==> src/rtl/apix_pkg.sv <==
// Shared defaults for the APIX serial pixel receiver.
// Frame length assumes the CRC checking build (APIX_CRC_EN defined).
package apix_pkg;

    localparam int         APIX_DATA_W   = 24;
    localparam int         APIX_CRC_W    = 8;
    localparam logic [7:0] APIX_CRC_POLY = 8'h07;
    localparam logic [7:0] APIX_CRC_INIT = 8'h00;
    localparam int         FRAME_LEN     = APIX_DATA_W + APIX_CRC_W;

endpackage

==> src/rtl/apix_crc8_step.sv <==
// Combinational single-bit CRC update, MSB-first, implicit top term.
module apix_crc8_step
    import apix_pkg::*;
#(
    parameter int                CRC_W    = APIX_CRC_W,
    parameter logic [CRC_W-1:0]  CRC_POLY = APIX_CRC_POLY
) (
    input  logic [CRC_W-1:0] crc_in,
    input  logic             data_bit,
    output logic [CRC_W-1:0] crc_out
);

    logic fb_s;

    // Shift one bit through the generator polynomial.
    always_comb begin
        fb_s = crc_in[CRC_W-1] ^ data_bit;
        if (fb_s) begin
            crc_out = {crc_in[CRC_W-2:0], 1'b0} ^ CRC_POLY;
        end else begin
            crc_out = {crc_in[CRC_W-2:0], 1'b0};
        end
    end

endmodule

==> src/rtl/apix_receiver.sv <==
// APIX serial pixel receiver: oversampled link clock/data, positional framing.
// Optional CRC checking is compiled in with the APIX_CRC_EN macro.
module apix_receiver
    import apix_pkg::*;
#(
    parameter int               DATA_W   = APIX_DATA_W,
    parameter int               CRC_W    = APIX_CRC_W,
    parameter logic [CRC_W-1:0] CRC_POLY = APIX_CRC_POLY,
    parameter logic [CRC_W-1:0] CRC_INIT = APIX_CRC_INIT
) (
    input  logic              clk,
    input  logic              rst_n,
    input  logic              apix_data,
    input  logic              apix_clk,
    output logic [DATA_W-1:0] pixel_data,
    output logic              error_flag
);

`ifdef APIX_CRC_EN
    localparam int FRAME_BITS = DATA_W + CRC_W;
`else
    localparam int FRAME_BITS = DATA_W;
`endif
    localparam int             CNT_W    = $clog2(FRAME_BITS);
    localparam logic [CNT_W-1:0] LAST_BIT = CNT_W'(FRAME_BITS - 1);

    logic [1:0]        clk_sync_r;
    logic [1:0]        data_sync_r;
    logic              clk_prev_r;
    logic [CNT_W-1:0]  cnt_r;
    logic [DATA_W-1:0] data_sr_r;
    logic              done_r;
    logic              bit_valid_s;
    logic              sample_bit_s;

`ifdef APIX_CRC_EN
    localparam logic [CNT_W-1:0] DATA_END = CNT_W'(DATA_W);

    logic [CRC_W-1:0] crc_calc;
    logic [CRC_W-1:0] crc_rx_r;
    logic [CRC_W-1:0] crc_next_s;

    apix_crc8_step #(
        .CRC_W    (CRC_W),
        .CRC_POLY (CRC_POLY)
    ) u_crc_step (
        .crc_in   (crc_calc),
        .data_bit (sample_bit_s),
        .crc_out  (crc_next_s)
    );
`endif

    // Rising edge of the synchronized link clock marks a valid bit.
    always_comb begin
        bit_valid_s  = clk_sync_r[1] & ~clk_prev_r;
        sample_bit_s = data_sync_r[1];
    end

    // Synchronizers, framing counter, shift registers and frame evaluation.
    always_ff @(posedge clk) begin
        if (!rst_n) begin
            clk_sync_r  <= 2'b00;
            data_sync_r <= 2'b00;
            clk_prev_r  <= 1'b0;
            cnt_r       <= '0;
            data_sr_r   <= '0;
            done_r      <= 1'b0;
            pixel_data  <= '0;
            error_flag  <= 1'b0;
`ifdef APIX_CRC_EN
            crc_calc    <= CRC_INIT;
            crc_rx_r    <= '0;
`endif
        end else begin
            clk_sync_r  <= {clk_sync_r[0], apix_clk};
            data_sync_r <= {data_sync_r[0], apix_data};
            clk_prev_r  <= clk_sync_r[1];
            done_r      <= 1'b0;

            // Evaluate the completed frame, then return to frame start.
            if (done_r) begin
`ifdef APIX_CRC_EN
                if (crc_rx_r == crc_calc) begin
                    pixel_data <= data_sr_r;
                    error_flag <= 1'b0;
                end else begin
                    error_flag <= 1'b1;
                end
                crc_calc <= CRC_INIT;
                crc_rx_r <= '0;
`else
                pixel_data <= data_sr_r;
`endif
                data_sr_r <= '0;
            end

            if (bit_valid_s) begin
`ifdef APIX_CRC_EN
                if (cnt_r < DATA_END) begin
                    data_sr_r <= {data_sr_r[DATA_W-2:0], sample_bit_s};
                    crc_calc  <= crc_next_s;
                end else begin
                    crc_rx_r  <= {crc_rx_r[CRC_W-2:0], sample_bit_s};
                end
`else
                data_sr_r <= {data_sr_r[DATA_W-2:0], sample_bit_s};
`endif
                if (cnt_r == LAST_BIT) begin
                    cnt_r  <= '0;
                    done_r <= 1'b1;
                end else begin
                    cnt_r  <= cnt_r + 1'b1;
                end
            end
        end
    end

endmodule

==> config.mk <==
export PLATFORM = ihp-sg13g2
export DESIGN_NAME = apix_receiver
export DESIGN_NICKNAME = d
export VERILOG_FILES = /design/src/rtl/apix_pkg.sv /design/src/rtl/apix_crc8_step.sv /design/src/rtl/apix_receiver.sv
export SDC_FILE = /design/constraint.sdc
export NUM_CORES = 1
export LEC_CHECK = 0
export BUFFER_PORTS_ARGS = -buffer_cell sg13g2_buf_2
export CORE_ASPECT_RATIO = 0.7
export CORE_MARGIN = 24
export CORE_UTILIZATION = 57
export DETAILED_ROUTE_END_ITERATION = 8
export GPL_ROUTABILITY_DRIVEN = 0
export GPL_TIMING_DRIVEN = 0
export PLACE_DENSITY_LB_ADDON = 0.2
export SYNTH_ARGS = -nofsm -noshare
export SYNTH_HDL_FRONTEND = slang
export SYNTH_HIERARCHICAL = 1
export SYNTH_SLANG_ARGS = --single-unit
==> constraint.sdc <==
create_clock -name clk -period 1.1 [get_ports clk]
set_input_delay 0.055 -clock clk [delete_from_list [all_inputs] [get_ports clk]]
set_output_delay 0.055 -clock clk [all_outputs]
set_load 0.1 [all_outputs]
# Yosys cells after proc, flatten, opt, wreduce, memory -nomap -nowiden

Cells that the tools add are included.

Add/sub/neg operators: 1
Bitwise operators: 2
Reductions and logical operators: 2
Mux-type cells: 4
Equal/unequal tests: 1

Operators with widths:

| kind                  | number |
|---|---|
| $mux W24              | 2 |
| $add A5 B1 Y5 const B | 1 |
| $eq A5 B5 Y1 const B  | 1 |
| $mux W5               | 1 |
| $reduce_and A2 Y1     | 1 |
| $reduce_bool A2 Y1    | 1 |
| $and A1 B1 Y1         | 1 |
| $mux W1               | 1 |
| $not A1 Y1            | 1 |

Word-level logic and storage cells: 17
Output and inout bits: 25
Input bits: 4
Bits in registers: 59

# Depth between registers and ports, before layout

Gate-level depths: netlist of run 1.

Depth after elaboration: 3
Depth in mapped cells: 5
Gate-level depth less buffers: 3

# Least setup slack after synthesis of run 1

OpenSTA, ideal clock, no wires.

Path kind: flip-flop to flip-flop
Start: register clk_sync_r[1]
End: register cnt_r[3]
Arrival: 0.736 ns
Stages on the path, launching flop included: 5
Period minus slack after synthesis: 0.854 ns
Path buffers: 1
Setup slack: 0.246 ns
Cell sequence: dfrbpq_1 > nor2b_2 > buf_8 > nand4_1 > mux2_1

Word-level cells in the longest chain between the ends: 1

Ends and longest elaborated chain:

| what                     | line                 | RTL |
|---|---|---|
| start: declaration       | apix_receiver.sv:27  | `logic [1:0] clk_sync_r;` |
| start signal: assignment | apix_receiver.sv:75  | `clk_sync_r <= {clk_sync_r[0], apix_clk};` |
| $and A1 B1 Y1            | apix_receiver.sv:55  | `bit_valid_s = clk_sync_r[1] & ~clk_prev_r;` |
| end signal: assignment   | apix_receiver.sv:112 | `cnt_r <= cnt_r + 1'b1;` |
| end: declaration         | apix_receiver.sv:30  | `logic [CNT_W-1:0] cnt_r;` |

Every way passes these cells.
A chain may end at the register's enable or synchronous reset.

# Final worst setup path of run 1

Start: input port rst_n
End: register pixel_data[20]

RTL lines:

| what                   | line                | RTL |
|---|---|---|
| start: declaration     | apix_receiver.sv:12 | `input logic rst_n,` |
| end signal: assignment | apix_receiver.sv:92 | `pixel_data <= data_sr_r;` |
| end: declaration       | apix_receiver.sv:15 | `output logic [DATA_W-1:0] pixel_data,` |

No word-level cell between the ends.

==> results_dict.tcl, run 1 <==
set metrics [dict create \
    drtIter0Drc 110 \
    port_buffers 26 \
    ys_seq_elements 59 \
    cp-startpoint "rst_n" \
    clk_pin_slew_ns 0.03 \
    relSlewSlack 0.8879 \
    cts.path.max_buffers 2 \
    yosys-top-cells-count "59 x dfrbpq_1, 49 x a21oi_1, 49 x nand2_1" \
    yosysMostFrequentCell "dfrbpq_1" \
    synth-seq-area-share 0.6228 \
    cp_data_arrival_time_ns 1.22 \
    critPathRequiredTime_ns 1.30 \
    vdd_drop_max_uv 15940 \
    crit_path_end_kind "register" \
    ctsRootBufferMaster "buf_4" \
    diodes 0 \
    fmax_mhz 978.9 \
    fin_crit_sh 0.9287 \
    die_y_um 123.5 \
    synthCells 252 \
    wl_per_cell_um 21.34 \
    fanout_violations 1 \
    worstHoldStart "clk_sync_r[0]" \
    grt_pass1_wl_um 13210 \
    post-place-ws_ns 0.03009 \
    yosys_warnings 3 \
    initial_core_util 0.6010 \
    drc_errors 0 \
    pwr_density_cell_mw_per_mm2 798.8 \
    finalNonFillerCells 381 \
    design.die.area_mm2 0.01925 \
    rr_startpoint "clk_sync_r[1]" \
    violations "max-fanout violations" \
    drtPass1Iterations 4 \
    setup_viol 0 \
    core_mm2 0.007722 \
    rsz0062_at_grt "no" \
    die-width_um 155.9 \
    htreeDepth 4 \
    synthesis.area_mm2 0.004641 \
    synth.avg_cell_area_um2 18.42 \
    area_delta_synth_final_pct 28.03 \
    tritoncts "done" \
    slowest_stage "dlygate4sd3_1" \
    tap-cell-count 0 \
    grt_max_degree 17 \
    status "finished, violations left" \
    antenna_left 0 \
    path_class "input port to register" \
    num_io_pins 29 \
    nNetsFinal 382 \
    grt_pass1_vias 2076 \
    rows 19 \
    vias 2041 \
    startpoint_type "input port" \
    finalSetupTns_ns 0 \
    yosysUniqueCellTypes 19 \
    hold_violations 0 \
    antenna_found_initial 0 \
    finClkSkew_ns 0.006177 \
    cp_cell_sequence "dlygate4sd3_1, buf_1, inv_1, buf_2, buf_1, buf_1, a21oi_1" \
    worst_pin_slew_ns 0.2810 \
    period_minus_slack_ns 1.022 \
    fin_ws_ns 0.07848 \
    cap_viol_max_count 0 \
    post-place-cells 354 \
    hpwlAfterDp_um 5939 \
    crit_path_frequent_cell "buf_1" \
    holdCritPathClass "register to register" \
    finalWirelength_um 8132 \
    synthTopCellsByArea "dfrbpq_1 62%, a21oi_1 9.6%, nand2_1 7.7%" \
    crit_path_max_incr_delay_ns 0.36 \
    clk_latency_ns 0.33 \
    layout-drive-gt1-share 0.1365 \
    synth_top_area_share 0.6228 \
    power.leakage_nw 144.4 \
    path_max_fanout 8 \
    track_usage 0.06150 \
    clkSinkCount 59 \
    grt-ovfl-total 0 \
    total_power_mw 4.747 \
    numCtsBuffers 17 \
    drv_slew 0 \
    synth_area_leader_cell "dfrbpq_1" \
    viasPerCell 5.357 \
    synth_ff_type "dfrbpq_1" \
]
layer usage:
| layer | global-route usage | wire [um] |
|---|---|---|
| Metal5 | 0 | 0 |
| Metal4 | 0.0009298 | 312 |
| Metal3 | 0.09817 | 3625 |
| Metal2 | 0.1525 | 4195 |
timing repair:
action | 4_1_cts | 5_1_grt
setup buffers | 0 | 0
hold buffers | 5 | 0
endpoints found under the hold margin | 6 | 0
gates resized for setup | 0 | 7
setup endpoints to repair | 0 | 38
sequential cells by signal, indices dropped and copies added, names as in the netlist:
register / flops
data_sr_r: 24
cnt_r: 5
data_sync_r: 2
clk_prev_r: 1
pixel_data: 24
clk_sync_r: 2
done_r: 1
cell type report:
type | instances | area, um^2
clock inverters | 5 | 27.22
inverters | 3 | 16.33
tie cells | 60 | 435.5
clock buffers | 17 | 391.9
multi-input cells | 168 | 1559
flip-flops and latches | 59 | 2890
plain buffers | 20 | 161.5
repair buffers | 49 | 460.9
fillers | 325 | 1780
logic make-up (layout without fill, tap and decap cells):
family,after synthesis,count (layout),synth area share
simple gates,114,114,0.2240
compound gates,50,50,0.09773
buf+inv,23,94,0.03831
xor+xnor,2,2,0.006255
flops,59,59,0.6228
other cells,2,60,0.003127
mux,2,2,0.007819
placed cells by master (no fill, tap or decap):
cell           synthesis  final
tiehi                  1     59
nand2_1               49     49
nor2b_2                1      1
a21oi_1               49     49
buf_4                  0      1
xnor2_1                2      2
or3_1                  1      1
dfrbpq_1              59     59
nor3_1                 3      3
o21ai_1                1      1
buf_8                  1     17
dlygate4sd3_1          0      5
inv_1                  3      8
tielo                  1      1
buf_1                 19     30
buf_2                  0     33
nand4_1                1      1
mux2_1                 2      2
and2_1                 6      6
nand3b_1              25     25
nand2b_1              25     25
nor2_1                 3      3
report_power, final:
part | total [mW] | switching (mW) | internal, mW
clock | 1.72 | 0.618 | 1.11
sequential | 2.92 | 0.00359 | 2.91
combinational | 0.105 | 0.0728 | 0.0317
total | 4.75 | 0.695 | 4.05
path summary, 6_finish.rpt:
path | slack, ns | cells after the start | to
worst max-delay path | 0.08 | 7 | pixel_data[20]
worst min-delay path | 0.26 | 1 | clk_sync_r[1]
worst max register to register | 0.08 | 4 | cnt_r[3]
worst min register to register | 0.26 | 1 | clk_sync_r[1]
per-stage QoR:
step / cell area (um^2) / hold WS [ns] / util
after floorplan: 5062 / 0.1463 / -
after global placement: 5298 / 0.2100 / 0.6861
after detailed placement: 5429 / 0.2116 / 0.7030
after CTS: 5929 / 0.2645 / 0.7679
after global routing: 5942 / 0.2758 / 0.7695
final: 5942 / 0.2635 / 0.7695
worst max-delay path: cells and delay by family:
family,cells,cell delay [ns]
buffers and inverters,6,1.09
AO/OA/AOI/OAI,1,0.07
Note: power is estimated with default switching activity, not from simulation.
==> run 2: changes to the inputs <==
--- a/config.mk
+++ b/config.mk
@@ -5,11 +5,11 @@
 export SDC_FILE = /design/constraint.sdc
 export NUM_CORES = 1
 export LEC_CHECK = 0
-export BUFFER_PORTS_ARGS = -buffer_cell sg13g2_buf_2
 export CORE_ASPECT_RATIO = 0.7
 export CORE_MARGIN = 24
-export CORE_UTILIZATION = 57
+export CORE_UTILIZATION = 60
 export DETAILED_ROUTE_END_ITERATION = 8
+export DONT_BUFFER_PORTS = 1
 export GPL_ROUTABILITY_DRIVEN = 0
 export GPL_TIMING_DRIVEN = 0
 export PLACE_DENSITY_LB_ADDON = 0.2
==> results_dict.tcl, run 2 (synthesis gave the netlist of run 1 again) <==
set metrics [dict create \
    final_cell_mix "59 x dfrbpq_1, 59 x tiehi, 49 x nand2_1, 49 x a21oi_1" \
    cpLargestDelayFamily "buffers and inverters" \
    vias 1898 \
    fin_crit_sh 0.9162 \
    multi_input_area_mm2 0.001559 \
    nNetsFinal 355 \
    path_max_fanout 8 \
    rr_endpoint "data_sr_r[20]" \
    vdd_drop_max_uv 7357 \
    design.die.area_mm2 0.01862 \
    grt_pass1_vias 2031 \
    critPathRequiredTime_ns 1.30 \
    worst_pin_slew_ns 0.4498 \
    viasPerCell 5.362 \
    cp_cell_sequence "nand2b_1, buf_1, buf_1, nand3b_1, a21oi_1" \
    grt_pass1_wl_um 12710 \
    relSlewSlack 0.8206 \
    layout-drive-gt1-share 0.08757 \
    design_area_mm2 0.005708 \
    crit_path_max_incr_delay_ns 0.20 \
    htreeDepth 4 \
    finalWirelength_um 7657 \
    fmax_mhz 992.2 \
    rr_startpoint "clk_prev_r" \
    hold_violations 0 \
    period_minus_slack_ns 1.008 \
    clk_pin_slew_ns 0.03 \
    setup_viol 0 \
    status "finished, violations left" \
    initial_core_util 0.6489 \
    violations "max-fanout violations" \
    startpoint_type "register" \
    drv_slew 0 \
    clk_latency_ns 0.33 \
    crit_path_frequent_cell "buf_1" \
    cp_data_arrival_time_ns 1.20 \
    die_y_um 121.6 \
    track_usage 0.06155 \
    antenna_found_initial 0 \
    tritoncts "done" \
    worst_hold_path.num_cells 1 \
    reg_top3 "data_sr_r x24, pixel_data x24, cnt_r x5" \
    regToRegSetupSlack_ns 0.09 \
    cap_viol_max_count 0 \
    finClkSkew_ns 0.002370 \
    core_mm2 0.007152 \
    rsz0062_at_grt "no" \
    path_class "register to register" \
    hpwlAfterDp_um 5850 \
    port_buffers 0 \
    diodes 0 \
    numCtsBuffers 17 \
    holdPathEnd "clk_sync_r[1]" \
    clkSinkCount 59 \
    pwr_density_cell_mw_per_mm2 828.6 \
    fanout_violations 1 \
    holdCritPathClass "register to register" \
    worstHoldStart "clk_sync_r[0]" \
    die-width_um 153.1 \
    crit_path_end_kind "register" \
    fillCellCount 279 \
    finalSetupTns_ns 0 \
    drtIter0Drc 67 \
    tap-cell-count 0 \
    hold_ws_ns 0.2611 \
    drc_errors 0 \
    drtPass1Iterations 4 \
    crit_cells 5 \
    regArea_mm2 0.002890 \
    cts.path.max_buffers 2 \
    antenna_left 0 \
    r2r_cells 5 \
    final_util 0.7981 \
    ctsRootBufferMaster "buf_4" \
    placed_area_mm2 0.005193 \
    power.leakage_nw 122.4 \
    rows 18 \
    grt_max_degree 17 \
    num_io_pins 29 \
    area_delta_synth_final_pct 22.99 \
    grt-ovfl-total 0 \
    slowest_stage "dfrbpq_1" \
    cp_num_buf_inv 2 \
    wl_per_cell_um 21.63 \
]
==> run 2: cell types whose count changed in the layout (fill, tap and decap cells not counted) <==
cell / previous run / this run
buf_1: 30 / 24
buf_2: 33 / 12
==> run 2: report_power, final <==
group	switching [mW]	internal, mW
logic	0.0738	0.0303
registers	0.00352	2.91
clock network	0.601	1.11
total	0.679	4.05
==> run 2: worst max-delay path by stage <==
stage | from | end
2_1_floorplan | clk_sync_r[1] | cnt_r[3]
3_3_place_gp | clk_sync_r[1] | cnt_r[3]
3_5_place_dp | done_r | pixel_data[22]
4_1_cts | done_r | pixel_data[19]
5_1_grt | clk_sync_r[1] | data_sr_r[16]
6_report | clk_prev_r | data_sr_r[20]
==> run 2: layout make-up <==
| class | instances | share of cell area |
|---|---|---|
| Clock inverter | 5 | 0.004768 |
| Clock buffer | 17 | 0.06866 |
| Inverter | 3 | 0.002861 |
| Tie cell | 60 | 0.07629 |
| Timing Repair Buffer | 23 | 0.04100 |
| Multi-Input combinational cell | 168 | 0.2730 |
| Sequential cell | 59 | 0.5064 |
| Buffer | 19 | 0.02702 |
==> run 2: timing repair <==
action | 4_1_cts | 5_1_grt
setup endpoints to repair | 0 | 42
hold buffers | 5 | 0
gates resized for setup | 0 | 12
setup buffers | 0 | 0
endpoints found under the hold margin | 6 | 0
==> run 2: routing by layer <==
metal   global-route usage  wire (um)
Metal4           0.0005076        111
Metal2              0.1508       3983
Metal5                   0          0
Metal3              0.1016       3562
==> run 2: stage by stage <==
stage | setup WS [ns] | power [mW] | std cells
floorplan | 0.2458 | 3.008 | 310
global placement | 0.1533 | 3.022 | 310
detailed placement | 0.03448 | 3.031 | 328
CTS | 0.02797 | 4.747 | 355
global route | 0.01293 | 4.865 | 354
finish | 0.09214 | 4.730 | 354
==> run 3: changes to the inputs <==
--- a/config.mk
+++ b/config.mk
@@ -5,6 +5,7 @@
 export SDC_FILE = /design/constraint.sdc
 export NUM_CORES = 1
 export LEC_CHECK = 0
+export ABC_AREA = 1
 export CORE_ASPECT_RATIO = 0.7
 export CORE_MARGIN = 24
 export CORE_UTILIZATION = 60
@@ -12,6 +13,7 @@
 export DONT_BUFFER_PORTS = 1
 export GPL_ROUTABILITY_DRIVEN = 0
 export GPL_TIMING_DRIVEN = 0
+export HOLD_SLACK_MARGIN = 0.03
 export PLACE_DENSITY_LB_ADDON = 0.2
 export SYNTH_ARGS = -nofsm -noshare
 export SYNTH_HDL_FRONTEND = slang
==> results_dict.tcl, run 3 <==
set metrics [dict create \
    status "finished, violations left" \
    violations "max-fanout violations" \
    drc_errors 0 \
    core_mm2 0.006924 \
    synth_area_leader_cell "dfrbpq_1" \
    path_class "register to register" \
    diodes 0 \
    design_area_mm2 0.005423 \
    rr_endpoint "data_sr_r[19]" \
    critPathRequiredTime_ns 1.31 \
    hpwlAfterDp_um 5591 \
    fin_crit_sh 0.9411 \
    antenna_found_initial 0 \
    holdCritPathClass "input port to register" \
    finClkSkew_ns 0.004631 \
    track_usage 0.06206 \
    antenna_left 0 \
    die_y_um 119.5 \
    yosys_warnings 3 \
    fillCellCount 269 \
    crit_path_end_kind "register" \
    metal2Wirelength_um 3899 \
    synth.avg_cell_area_um2 18.40 \
    cts.path.max_buffers 2 \
    r2r_cells 7 \
    htreeDepth 4 \
    rr_startpoint "clk_sync_r[1]" \
    finalWirelength_um 7459 \
    finalNonFillerCells 342 \
    post-place-cells 311 \
    final_util 0.7833 \
    cp_data_arrival_time_ns 1.24 \
    synthCells 238 \
    clk_pin_slew_ns 0.03 \
    synth_ff_type "dfrbpq_1" \
    clk_latency_ns 0.33 \
    regArea_mm2 0.002890 \
    placed_area_mm2 0.004908 \
    vias 1799 \
    rows 18 \
    yosysUniqueCellTypes 19 \
    synth_top_area_share 0.6603 \
    vdd_drop_max_uv 7954 \
    grt_pass1_vias 1844 \
    drtPass1Iterations 4 \
    port_buffers 0 \
    power.leakage_nw 126.6 \
    final_cell_mix "59 x dfrbpq_1, 59 x tiehi, 39 x inv_1" \
    path_max_fanout 8 \
    cp-startpoint "clk_sync_r[1]" \
    num_io_pins 29 \
    grt_max_degree 17 \
    ys_seq_elements 59 \
    tritoncts "done" \
    grt_pass1_wl_um 11940 \
    yosysMostFrequentCell "dfrbpq_1" \
    finalSetupTns_ns 0 \
    design.die.area_mm2 0.01793 \
    hold_violations 0 \
    routed.top_layer "Metal4" \
    multi_input_area_mm2 0.001114 \
    cap_viol_max_count 0 \
    wl_per_cell_um 21.81 \
    fmax_mhz 966.0 \
    period_minus_slack_ns 1.035 \
    pwr_density_cell_mw_per_mm2 871.3 \
    hold_ws_ns 0.1828 \
    nNetsFinal 343 \
    critPathCapture "data_sr_r[19]" \
    route.metal3.wl_um 3372 \
    layout-drive-gt1-share 0.09064 \
    die-width_um 150.1 \
    grt-ovfl-total 0 \
    worst_pin_slew_ns 0.4567 \
    area_delta_synth_final_pct 23.87 \
    yosys-top-cells-count "59 x dfrbpq_1, 34 x inv_1, 27 x nor2_1" \
    viasPerCell 5.260 \
    relSlewSlack 0.8178 \
    fanout_violations 1 \
    setup_viol 0 \
    synthTopCellsByArea "dfrbpq_1 66%, a22oi_1 5.9%, a21oi_1 5.2%" \
    initial_core_util 0.6323 \
    tap-cell-count 0 \
    startpoint_type "register" \
    drv_slew 0 \
    drtIter0Drc 117 \
    regToRegSetupSlack_ns 0.06 \
    ctsRootBufferMaster "buf_4" \
    numCtsBuffers 17 \
    clkSinkCount 59 \
    synth-seq-area-share 0.6603 \
    rsz0062_at_grt "no" \
    route.metal4.wl_um 187 \
    reg_top3 "data_sr_r x24, pixel_data x24, cnt_r x5" \
    synthesis.area_mm2 0.004378 \
]
[run 3: worst min path at each step]
stage / start / to / slack, ns / cells past startpoint
2_1_floorplan: apix_clk / clk_sync_r[0] / 0.14 / 2
3_3_place_gp: apix_clk / clk_sync_r[0] / 0.14 / 2
3_5_place_dp: apix_data / data_sync_r[0] / 0.14 / 2
4_1_cts: apix_data / data_sync_r[0] / 0.17 / 3
5_1_grt: apix_data / data_sync_r[0] / 0.17 / 3
6_report: apix_data / data_sync_r[0] / 0.18 / 3
[run 3: cell type report]
type | count | share of cell area
clock buffers | 17 | 0.07226
flip-flops and latches | 59 | 0.5330
tie cells | 60 | 0.08029
multi-input cells | 125 | 0.2054
clock inverters | 5 | 0.005018
repair buffers | 24 | 0.03781
inverters | 35 | 0.03546
plain buffers | 17 | 0.03078
[run 3: per-stage QoR]
step	power [mW]	setup WS [ns]
after floorplan	3.011	0.3376
after global placement	3.024	0.2223
after detailed placement	3.035	-0.003220
after CTS	4.739	0.01241
after global routing	4.868	0.0009012
final	4.725	0.06484
[run 3: critical path, cell delays in order (launching register included)]
cell      delay (ns)
dfrbpq_1        0.20
inv_2           0.04
nor2_2          0.14
nor2_2          0.12
buf_8           0.10
buf_1           0.15
a22oi_1         0.11
nor2_1          0.05
[run 3: repair_timing]
item	4_1_cts	5_1_grt
pin swaps	0	2
hold buffers	3	0
setup endpoints to repair	5	23
hold endpoints to repair	10	0
resized for setup	1	1
setup buffers	0	6
[run 3: cell families after synthesis]
| group | share of synthesized area |
|---|---|
| other | 0.003316 |
| buffers and inverters | 0.08207 |
| DFF | 0.6603 |
| and+or+nand+nor | 0.09119 |
| AOI/OAI and AO/OA | 0.1631 |
[run 3: routing by layer]
layer	GRT usage	up-vias
Metal1	-	984
Metal3	0.1019	39
Metal2	0.1519	776
Metal5	0	-
Metal4	0	0
[run 3: where the power goes]
| group | internal, mW | switching, mW |
|---|---|---|
| Combinational | 0.0288 | 0.0765 |
| Clock | 1.11 | 0.596 |
| Sequential | 2.91 | 0.00325 |
| Total | 4.05 | 0.676 |
